`config.mk`:
```
export PLATFORM = ihp-sg13g2
export DESIGN_NAME = bc_band_collect
export DESIGN_NICKNAME = d
export VERILOG_FILES = /design/src/rtl/bc_band_collect_pkg.sv /design/src/rtl/bc_frame_fifo.sv /design/src/rtl/bc_band_collect.sv
export SDC_FILE = /design/constraint.sdc
export NUM_CORES = 1
export LEC_CHECK = 0
export BUFFER_PORTS_ARGS = -buffer_cell sg13g2_buf_2
export CORE_MARGIN = 17
export CORE_UTILIZATION = 60
export DETAILED_ROUTE_END_ITERATION = 6
export GPL_TIMING_DRIVEN = 0
export MAX_ROUTING_LAYER = Metal4
export PLACE_DENSITY = 0.87
export SYNTH_ARGS = -nofsm -noshare
export SYNTH_HDL_FRONTEND = slang
export SYNTH_SLANG_ARGS = --single-unit
```
`constraint.sdc`:
```
create_clock -name clock -period 2.05 [get_ports clock]
set_input_delay 0.3075 -clock clock [delete_from_list [all_inputs] [get_ports clock]]
set_output_delay 0.3075 -clock clock [all_outputs]
set_load 0.05 [all_outputs]
```
`src/rtl/bc_band_collect_pkg.sv`:
```
// Shared types and constants for the band frame collector.
// The frame holds one sample per filter-bank band, band 0 in the low slice.
package bc_pkg;

  localparam int BC_N      = 8;
  localparam int BC_PHASES = 4;

  typedef logic [BC_N-1:0]       bc_sample_t;
  typedef bc_sample_t [3:0]      bc_frame_t;
  typedef logic [1:0]            bc_phase_t;

endpackage

```
`src/rtl/bc_frame_fifo.sv`:
```
// Synchronous frame FIFO with separate occupancy counter and cleared storage.
// A push into a full FIFO is accepted only when a pop frees a slot in the same cycle.
module bc_frame_fifo #(
  parameter  int WIDTH = 32,
  parameter  int DEPTH = 4,
  localparam int AW    = $clog2(DEPTH)
) (
  input  logic             clock,
  input  logic             reset,
  input  logic             push,
  input  logic             pop,
  input  logic [WIDTH-1:0] wdata,
  output logic [WIDTH-1:0] rdata,
  output logic [AW:0]      level,
  output logic             full,
  output logic             empty
);

  localparam logic [AW-1:0] PTR_ONE = 1;
  localparam logic [AW:0]   LVL_ONE = 1;

  logic [WIDTH-1:0] mem [DEPTH];
  logic [AW-1:0]    wr_ptr;
  logic [AW-1:0]    rd_ptr;
  logic             pop_ok;
  logic             push_ok;

  assign full    = (level == (AW+1)'(DEPTH));
  assign empty   = (level == '0);
  assign pop_ok  = pop && !empty;
  assign push_ok = push && (!full || pop_ok);
  assign rdata   = mem[rd_ptr];

  // NOTE: storage is reset so the head output reads as zero out of reset;
  // this keeps the array in flops rather than a RAM macro.
  always_ff @(posedge clock or negedge reset) begin
    if (!reset) begin
      for (int i = 0; i < DEPTH; i++) mem[i] <= '0;
      wr_ptr <= '0;
      rd_ptr <= '0;
      level  <= '0;
    end else begin
      if (push_ok) begin
        mem[wr_ptr] <= wdata;
        wr_ptr      <= wr_ptr + PTR_ONE;
      end
      if (pop_ok) rd_ptr <= rd_ptr + PTR_ONE;
      case ({push_ok, pop_ok})
        2'b10:   level <= level + LVL_ONE;
        2'b01:   level <= level - LVL_ONE;
        default: level <= level;
      endcase
    end
  end

endmodule

```
`src/rtl/bc_band_collect.sv`:
```
// Collects the filter bank's time-multiplexed sub-band samples into aligned
// 4-band frames on a free-running 4-phase schedule and queues them for output.
module bc_band_collect
  import bc_pkg::*;
#(
  parameter  int N           = BC_N,
  parameter  int DEPTH       = 4,
  parameter  int SKIP_FRAMES = 0,
  localparam int LW          = $clog2(DEPTH) + 1
) (
  input  logic           clock,
  input  logic           reset,
  input  logic [4*N-1:0] in,
  output logic [4*N-1:0] out_frame,
  output logic           out_valid,
  input  logic           out_ready,
  input  logic           clr_ovf,
  output logic           overflow,
  output logic [LW-1:0]  level
);

  localparam bc_phase_t LAST_PHASE = bc_phase_t'(BC_PHASES - 1);

  bc_phase_t      phase;
  logic [N-1:0]   hold [3];
  logic [7:0]     skip_cnt;
  logic           frame_done;
  logic           take;
  logic           pop;
  logic           push;
  logic           drop;
  logic           full;
  logic           empty;
  logic [4*N-1:0] wdata;

  assign frame_done = (phase == LAST_PHASE);
  assign take       = frame_done && (skip_cnt == 8'd0);
  assign pop        = out_valid && out_ready;
  // A pop in the same cycle frees the slot the completed frame needs.
  assign push       = take && (!full || pop);
  assign drop       = take && full && !pop;
  assign out_valid  = !empty;
  // Band 3 is taken straight from the bus in the phase it arrives.
  assign wdata      = {in[4*N-1:3*N], hold[2], hold[1], hold[0]};

  // NOTE: all state below uses non-blocking assignments so every register
  // samples pre-edge values regardless of statement order.
  always_ff @(posedge clock or negedge reset) begin
    if (!reset) begin
      phase    <= '0;
      for (int k = 0; k < 3; k++) hold[k] <= '0;
      skip_cnt <= 8'(SKIP_FRAMES);
      overflow <= 1'b0;
    end else begin
      phase <= phase + 2'd1;
      for (int k = 0; k < 3; k++)
        if (phase == bc_phase_t'(k)) hold[k] <= in[k*N +: N];
      if (frame_done && skip_cnt != 8'd0) skip_cnt <= skip_cnt - 8'd1;
      if (drop)         overflow <= 1'b1;
      else if (clr_ovf) overflow <= 1'b0;
    end
  end

  bc_frame_fifo #(
    .WIDTH (4*N),
    .DEPTH (DEPTH)
  ) u_fifo (
    .clock (clock),
    .reset (reset),
    .push  (push),
    .pop   (pop),
    .wdata (wdata),
    .rdata (out_frame),
    .level (level),
    .full  (full),
    .empty (empty)
  );

endmodule

```
==> results of run 1 <==
-- through the flow --
stage	TNS (ns)	hold slack, ns	setup slack [ns]
6_report	0	0.1238	0.1002
2_1_floorplan	0	0.2538	0.5950
5_1_grt	0	0.09275	0.01502
4_1_cts	0	0.09869	0.01573
3_3_place_gp	-66.73	0.2674	-0.4568
3_5_place_dp	0	0.2682	0.2035
-- kinds of logic after synthesis --
| logic type | count (synthesis) | synth area share [%] |
|---|---|---|
| flops | 170 | 60.95 |
| buf+inv | 39 | 4.687 |
| simple gates | 48 | 3.373 |
| mux | 185 | 29.24 |
| compound gates | 15 | 1.115 |
| xor+xnor | 6 | 0.6374 |
-- per-layer routing --
| metal | track usage, % | vias to the layer above | routed length (µm) |
|---|---|---|---|
| Metal4 | 0 | 0 | 227 |
| Metal3 | 13.75 | 44 | 9545 |
| Metal2 | 23.93 | 2085 | 12990 |
| Metal1 | - | 2228 | - |
| Metal5 | - | - | 0 |
-- path summary, 6_finish.rpt --
path	cells after the start	slack, ns	endpoint
worst max-delay path	5	0.10	out_frame[21]
worst min-delay path	2	0.12	hold[9]$_DFFE_PN0P_
worst max register to register	8	0.13	u_fifo.mem[65]$_DFFE_PN0P_
worst min register to register	2	0.27	skip_cnt[7]$_DFFE_PN0P_
max in group asynchronous	5	1.02	phase[1]$_DFF_PN0_
min in group asynchronous	2	0.31	u_fifo.mem[69]$_DFFE_PN0P_
-- cell type report --
type	count	area [µm²]	area share [%]
buffer	33	607.8	3.738
clock buffer	49	1504	9.250
clock inverter	10	54.43	0.3347
inverter	6	32.66	0.2008
multi-input combinational	254	4696	28.88
sequential	170	8328	51.22
timing repair buffer	122	1038	6.383
-- registers in the layout, summed over array words and instances, names as in the netlist --
name / count
phase: 2
u_fifo.level: 3
u_fifo.wr_ptr: 2
u_fifo.mem: 128
hold: 24
u_fifo.rd_ptr: 2
skip_cnt: 8
overflow: 1
-- power by group through the flow --
stage          clock [mW]  sequential (mW)  combinational, mW
2_1_floorplan           0             4.75               1.57
3_3_place_gp            0             4.78               2.05
3_5_place_dp            0             4.77               2.10
4_1_cts              3.43             4.74               2.10
5_1_grt              3.57             4.76               2.19
6_report             3.41             4.74               2.09
-- what timing repair did --
| item | in CTS | in global routing |
|---|---|---|
| gates cloned | 0 | 0 |
| gates resized for setup | 3 | 3 |
| setup endpoints to repair | 23 | 23 |
| hold buffers | 0 | 0 |
-- layout by cell type (no fill, tap or decap), types with 6 or more instances in the layout --
master,count
buf_1,62
buf_16,22
buf_2,74
buf_4,6
buf_8,40
dfrbpq_1,170
inv_1,16
mux2_1,153
mux4_1,32
nand2_1,6
nand3_1,6
nor2_1,9
o21ai_1,9
==> impl_metrics.toml, run 1 <==
[global_routing]
antenna_found_initial = 0
grt_max_degree = 17
overflow = 0
grt_pass1_vias = 4802
grt_usage_pct = 12.66
grt_pass1_wl_mm = 35.19

[min_path]
min_from = "in[9]"
hp-class = "primary input to register"

[routing]
first_pass_iters = 5
dr.first_iter.drc_count = 208
post_drt_wl_per_cell_um = 35.34
drc = 0
routed-via-count = 4357
wl_mm = 22.76
ant_nets = 0
vias_per_cell = 6.766

[pwr]
powerDensity_nw_per_um2 = 630.1
pwr-share-comb_pct = 20.4
leakage_nw = 527.4
pwr-share-clk_pct = 33.3
internal-power_mw = 7.929
p_sw_share_pct = 22.61
total_power_mw = 10.25
power.switching_mw = 2.316
vdd_drop_max_mv = 5.417
p_seq_share_pct = 46.2

[yosys]
yosysWarnings = 1
synth_top_area_share_pct = 60.95
synth.area.top_cells = "dfrbpq_1 61%, mux2_1 20%, mux4_1 8.9%, buf_16 2.0%, buf_8 1.2%"
netlist_instances = 463
ys_seq_elements = 170
synth.largest_area_cell = "dfrbpq_1"
syn_avg_cell_area_um2 = 29.51
synth_most_common_cell = "dfrbpq_1"
syn-num-nets = 499
synthFlopType = "dfrbpq_1"
synthDistinctLibCells = 30
seq_area_frac_synth_pct = 60.95
synth_area_um2 = 13660
synth.top_cells.by_count = "170 x dfrbpq_1, 153 x mux2_1, 32 x mux4_1"

[timing]
timing.final.max_slew_violations = 0
clock_skew_ns = 0.009485
fmax_mhz = 512.9
tightest_slew_ns = 0.3450
period_minus_slack_ns = 1.950
maxSlewHeadroom_pct = 86.24
fanout_violations = 1
hold_viol = 0
post-route-period-util_pct = 95.11
rsz0062_at_grt = "false"
report.final.setup_viol = 0

[placement]
place.gp.congestion = 0.5920
placed_area_um2 = 14680
io_buffer_count = 72
placedCellCount = 585
dpl.hpwl_mm = 16.28

[critical_path]
crit_path_end_kind = "primary output"
cp-start-kind = "register"
crit_start = "u_fifo.rd_ptr[0]$_DFFE_PN0P_"
cpMostUsedCell = "buf_1"
crit_family = "buffers and inverters"
critPathBufInv = 4
path_cells = "buf_1 > buf_1 > buf_4 > mux4_1 > buf_2"
cp_slowest_cell = "mux4_1"
crit_arrival_ns = 1.64
rr_startpoint = "phase[0]$_DFF_PN0_"
crit_path_max_fanout = 8
critical_path_class = "register to primary output"
required_ns = 1.74
critPathMaxStageDelay_ns = 0.28

[cells_and_area]
post-route-util_pct = 73.42
fill_cells = 809
layout-drive-gt1-share_pct = 22.67
num_antenna_cells = 0
nNetsFinal = 672
final_area_um2 = 16260
layoutNonFillerInstCount = 644
syn2layout_area_growth_pct = 19.00

[clock_tree]
cts_tree = "done"
clock_path_buffers = 3
clock-sinks = 170
clock_latency_ns = 0.37
cts.clk_slew.worst_paths_ns = 0.03
cts_setup_buffers = 0
cts_root_buf = "buf_8"
ctsHtreeMaxLevel = 5
cts_buffers = 49

[die]
pin_count = 73
fp-row-count = 39
core_um2 = 22150
start_util_pct = 61.69
die_h_um = 184.9
dieArea_um2 = 34190
nWellTaps = 0
die_x_um = 184.9

[status]
violations = "max-fanout violations"
outcome = "finished, violations left"

[run]
drv_cap = 0
(Power assumes the default switching activity.)
==> inputs of run 2 (changes only) <==
--- a/constraint.sdc
+++ b/constraint.sdc
@@ -3,2 +3,2 @@
 set_output_delay 0.3075 -clock clock [all_outputs]
-set_load 0.05 [all_outputs]
+set_load 0.02 [all_outputs]
==> impl_metrics.toml, run 2 (synthesized netlist as in run 1, its figures left out) <==
[status]
outcome = "finished, violations left"
violations = "max-fanout violations"

[cells_and_area]
multi_input_area_um2 = 4696
top_regs = "u_fifo.mem: 128 flops, hold: 24 flops, skip_cnt: 8 flops"
num_antenna_cells = 0
fill_cells = 808
final_area_um2 = 16260
syn2layout_area_growth_pct = 18.96
nNetsFinal = 672
regArea_um2 = 8328
largest_reg_flops = 128
largest_register = "u_fifo.mem"
layout-drive-gt1-share_pct = 22.67
final_cell_mix = "170 x dfrbpq_1, 153 x mux2_1, 75 x buf_2"
final_common_cell = "dfrbpq_1"

[clock_tree]
ctsHoldBuffers = 0
cts_setup_buffers = 0
cts_tree = "done"
ctsHtreeMaxLevel = 5
cts_root_buf = "buf_8"
cts_buffers = 49
clock-sinks = 170
cts.clk_slew.worst_paths_ns = 0.03
clock_latency_ns = 0.37
clock_path_buffers = 3

[critical_path]
crit_family = "buffers and inverters"
cp-start-kind = "register"
cp_slowest_cell = "mux4_1"
crit_path_end_kind = "primary output"
critPathBufInv = 4
required_ns = 1.74
cp.depth = 5
critical_path_class = "register to primary output"
reg2reg_depth = 8
crit_arrival_ns = 1.63
path_cells = "buf_1 > buf_1 > buf_2 > mux4_1 > buf_2"
crit_path_max_fanout = 8
critPathMaxStageDelay_ns = 0.29

[min_path]
hold_path_depth = 2
hp-class = "primary input to register"

[global_routing]
grt_max_degree = 17
grt_pass1_wl_mm = 35.19
grt_usage_pct = 12.66
antenna_found_initial = 0
overflow = 0
grt_pass1_vias = 4802

[routing]
routed-via-count = 4343
wl_mm = 22.73
post_drt_wl_per_cell_um = 35.29
vias_per_cell = 6.744
first_pass_iters = 5
ant_nets = 0
dr.first_iter.drc_count = 190
drc = 0

[timing]
fanout_violations = 1
maxSlewHeadroom_pct = 86.28
fmax_mhz = 516.4
tightest_slew_ns = 0.3439
timing.final.max_slew_violations = 0
clock_skew_ns = 0.009576
post-route-period-util_pct = 94.47
fin_setup_tns_ns = 0
rsz0062_at_grt = "false"
period_minus_slack_ns = 1.937
hold_viol = 0
report.final.setup_viol = 0
hold_ws_ns = 0.1230

[placement]
io_buffer_count = 72
place.gp.congestion = 0.5920
placed_area_um2 = 14680
dpl.hpwl_mm = 16.28

[pwr]
pwr-share-comb_pct = 17.3
pwr-share-clk_pct = 34.7
p_seq_share_pct = 48.1
internal-power_mw = 7.917
powerDensity_nw_per_um2 = 606.2
total_power_mw = 9.854
power.switching_mw = 1.937
vdd_drop_max_mv = 5.419
leakage_nw = 527.7
p_sw_share_pct = 19.65

[die]
pin_count = 73
die_x_um = 184.9
core_um2 = 22150
nWellTaps = 0
fp-row-count = 39
dieArea_um2 = 34190
start_util_pct = 61.69
die_h_um = 184.9

[run]
drv_cap = 0
==> run 2: routing by layer <==
| layer | track usage, % | vias up | wire [µm] | part of all wire [%] |
|---|---|---|---|---|
| Metal1 | - | 2228 | - | - |
| Metal2 | 23.93 | 2072 | 12920 | 57 |
| Metal5 | - | - | 0 | 0 |
| Metal4 | 0 | 0 | 303 | 1.3 |
| Metal3 | 13.75 | 43 | 9503 | 42 |
==> run 2: layout make-up <==
class | instances | area share, %
flip-flops and latches | 170 | 51.23
plain buffers | 33 | 3.739
multi-input cells | 254 | 28.89
clock buffers | 49 | 9.253
clock inverters | 10 | 0.3349
repair buffers | 122 | 6.351
inverters | 6 | 0.2009
==> run 2: path summary, 6_finish.rpt <==
check	from	to	slack [ns]
max	u_fifo.rd_ptr[0]$_DFFE_PN0P_	out_frame[24]	0.11
min	in[20]	hold[4]$_DFFE_PN0P_	0.12
max reg2reg	phase[0]$_DFF_PN0_	u_fifo.mem[79]$_DFFE_PN0P_	0.12
min reg2reg	skip_cnt[7]$_DFFE_PN0P_	skip_cnt[7]$_DFFE_PN0P_	0.27
max in group asynchronous	reset	phase[1]$_DFF_PN0_	1.03
min in group asynchronous	reset	u_fifo.mem[69]$_DFFE_PN0P_	0.31
==> run 2: worst register-to-register path, stage delays in order (launching register included) <==
cell and delay (ns):
dfrbpq_1 0.22, nand3b_1 0.14, buf_4 0.13, nor4_2 0.24
nand2_2 0.13, nor3_2 0.30, buf_8 0.17, buf_1 0.26
mux2_1 0.23
==> run 2: power by group through the flow <==
stage	Combinational (mW)	Clock (mW)	Sequential (mW)
after global placement	1.66	0	4.78
after CTS	1.71	3.43	4.74
after floorplan	1.17	0	4.74
after global routing	1.80	3.57	4.76
final	1.70	3.42	4.74
after detailed placement	1.71	0	4.77
==> run 2: repair_timing <==
action | in CTS | in global routing
hold endpoints to repair | 0 | 0
endpoints found under the setup margin | 23 | 8
pin swaps | 0 | 0
resized for setup | 3 | 2
==> run 2: per-stage QoR <==
step	setup slack [ns]	utilization [%]	instances
final	0.1133	73.39	644
after global routing	0.02000	73.39	644
after detailed placement	0.2035	66.28	585
after CTS	0.05523	73.34	644
after floorplan	0.6728	-	463
after global placement	-0.4568	64.64	535
==> inputs of run 3 (changes only) <==
Settings changed: CORE_ASPECT_RATIO from default to 0.9.
==> impl_metrics.toml, run 3 (synthesized netlist as in run 1, its figures left out) <==
[status]
outcome = "finished, violations left"
violations = "max-fanout violations"

[timing]
rsz0062_at_grt = "false"
timing.final.max_slew_violations = 0
post-route-period-util_pct = 94.30
tightest_slew_ns = 0.3389
hold_ws_ns = 0.1297
fanout_violations = 1
setup_slack_ns = 0.1169
maxSlewHeadroom_pct = 86.49
report.final.setup_viol = 0
clock_skew_ns = 0.005136
period_minus_slack_ns = 1.933
hold_viol = 0
fmax_mhz = 517.3

[critical_path]
cp_slowest_cell = "mux4_1"
r2r_slack_ns = 0.21
crit_arrival_ns = 1.63
crit_path_max_fanout = 8
cp-start-kind = "register"
rr_endpoint = "u_fifo.mem[114]$_DFFE_PN0P_"
crit_path_end_kind = "primary output"
critPathMaxStageDelay_ns = 0.27
reg2reg_depth = 8
path_cells = "buf_1 > buf_1 > buf_4 > mux4_1 > buf_2"
required_ns = 1.74
rr_startpoint = "phase[0]$_DFF_PN0_"
crit_family = "buffers and inverters"
critical_path_class = "register to primary output"
cpMostUsedCell = "buf_1"
critPathBufInv = 4

[pwr]
internal-power_mw = 7.919
pwr-share-comb_pct = 17.4
pwr-share-clk_pct = 34.5
p_sw_share_pct = 19.71
leakage_nw = 529.9
power.switching_mw = 1.944
vdd_drop_max_mv = 6.944
p_seq_share_pct = 48.1
powerDensity_nw_per_um2 = 606.3
total_power_mw = 9.863

[clock_tree]
clock_latency_ns = 0.37
clock-sinks = 170
cts_tree = "done"
cts_buffers = 49
cts_setup_buffers = 0
ctsHoldBuffers = 0
cts.clk_slew.worst_paths_ns = 0.03
ctsHtreeMaxLevel = 5
cts_root_buf = "buf_8"
clock_path_buffers = 3

[min_path]
hold_path_end = "hold[6]$_DFFE_PN0P_"
hold_path_depth = 2
min_from = "in[22]"
hp-class = "primary input to register"

[routing]
metal4_length_um = 472
wl_mm = 23.67
top_layer = "Metal4"
wl_metal2_mm = 13.37
vias_per_cell = 6.840
wl_metal3_mm = 9.827
first_pass_iters = 4
routed-via-count = 4412
ant_nets = 0
drc = 0
post_drt_wl_per_cell_um = 36.69
dr.first_iter.drc_count = 215

[cells_and_area]
final_common_cell = "dfrbpq_1"
final_cell_mix = "170 x dfrbpq_1, 153 x mux2_1, 74 x buf_2"
syn2layout_area_growth_pct = 19.05
post-route-util_pct = 73.43
layout-drive-gt1-share_pct = 22.64
num_antenna_cells = 0
largest_reg_flops = 128
largest_register = "u_fifo.mem"
fill_cells = 796
top_regs = "u_fifo.mem: 128 flops, hold: 24 flops, skip_cnt: 8 flops"
layoutNonFillerInstCount = 645
nNetsFinal = 673

[die]
die_h_um = 177.2
dieArea_um2 = 34210
core_um2 = 22150
nWellTaps = 0
start_util_pct = 61.68
pin_count = 73
fp-row-count = 37
die_x_um = 193.1

[global_routing]
overflow = 0
antenna_found_initial = 0
grt_max_degree = 17
grt_pass1_vias = 4878
grt_pass1_wl_mm = 36.68
grt_usage_pct = 13.10

[placement]
pre_cts_ws_ns = 0.2507
dpl.hpwl_mm = 16.82
placedCellCount = 586
place.gp.congestion = 0.6007
io_buffer_count = 72

[run]
drv_cap = 0
-- run 3: cell types whose count changed in the layout (fill, tap and decap cells not counted) --
cell	before	now
buf_1	62	63
buf_2	75	74
buf_4	5	6
-- run 3: timing repair --
action | CTS | global route
pin swaps | 0 | 0
gates resized for setup | 3 | 3
setup endpoints to repair | 23 | 9
-- run 3: layout make-up --
type | instances | area [µm²] | share of cell area (%)
timing repair buffer | 123 | 1045 | 6.424
inverter | 6 | 32.66 | 0.2008
buffer | 33 | 607.8 | 3.736
clock inverter | 10 | 54.43 | 0.3346
multi-input combinational | 254 | 4696 | 28.86
sequential | 170 | 8328 | 51.19
clock buffer | 49 | 1504 | 9.246
-- run 3: metrics by stage --
stage | cell area, µm² | setup TNS [ns]
6_report | 16270 | 0
2_1_floorplan | 13660 | 0
3_5_place_dp | 14690 | 0
4_1_cts | 16250 | 0
5_1_grt | 16270 | 0
3_3_place_gp | 14320 | -65.11
-- run 3: worst max-delay path by stage --
stage,cells past startpoint,to,start,slack [ns]
after CTS,5,out_frame[4],u_fifo.rd_ptr[0]$_DFFE_PN0P_,0.04
after global placement,1,u_fifo.mem[34]$_DFFE_PN0P_,reset,-0.41
final,5,out_frame[4],u_fifo.rd_ptr[0]$_DFFE_PN0P_,0.12
after global routing,5,out_frame[3],u_fifo.rd_ptr[0]$_DFFE_PN0P_,0.05
after detailed placement,5,out_frame[4],u_fifo.rd_ptr[0]$_DFFE_PN0P_,0.25
after floorplan,3,out_frame[10],u_fifo.rd_ptr[0]$_DFFE_PN0P_,0.67
-- run 3: worst register-to-register path, stage delays in order, from the launching register on --
cell and delay (ns):
dfrbpq_1 0.21, nand3b_1 0.11, buf_4 0.12, nor4_2 0.21
nand2_2 0.12, nor3_2 0.29, buf_8 0.17, buf_1 0.27
mux2_1 0.23
-- run 3: power groups by stage --
| stage | logic (mW) | registers (mW) | clock network, mW |
|---|---|---|---|
| finish | 1.71 | 4.74 | 3.41 |
| CTS | 1.73 | 4.74 | 3.42 |
| floorplan | 1.17 | 4.74 | 0 |
| global placement | 1.66 | 4.78 | 0 |
| global route | 1.82 | 4.76 | 3.58 |
| detailed placement | 1.72 | 4.77 | 0 |
-- run 3: layer usage --
layer	track usage [%]	up-vias
Metal1	-	2232
Metal2	24.68	2102
Metal3	14.30	78
Metal4	0	0
Metal5	-	-
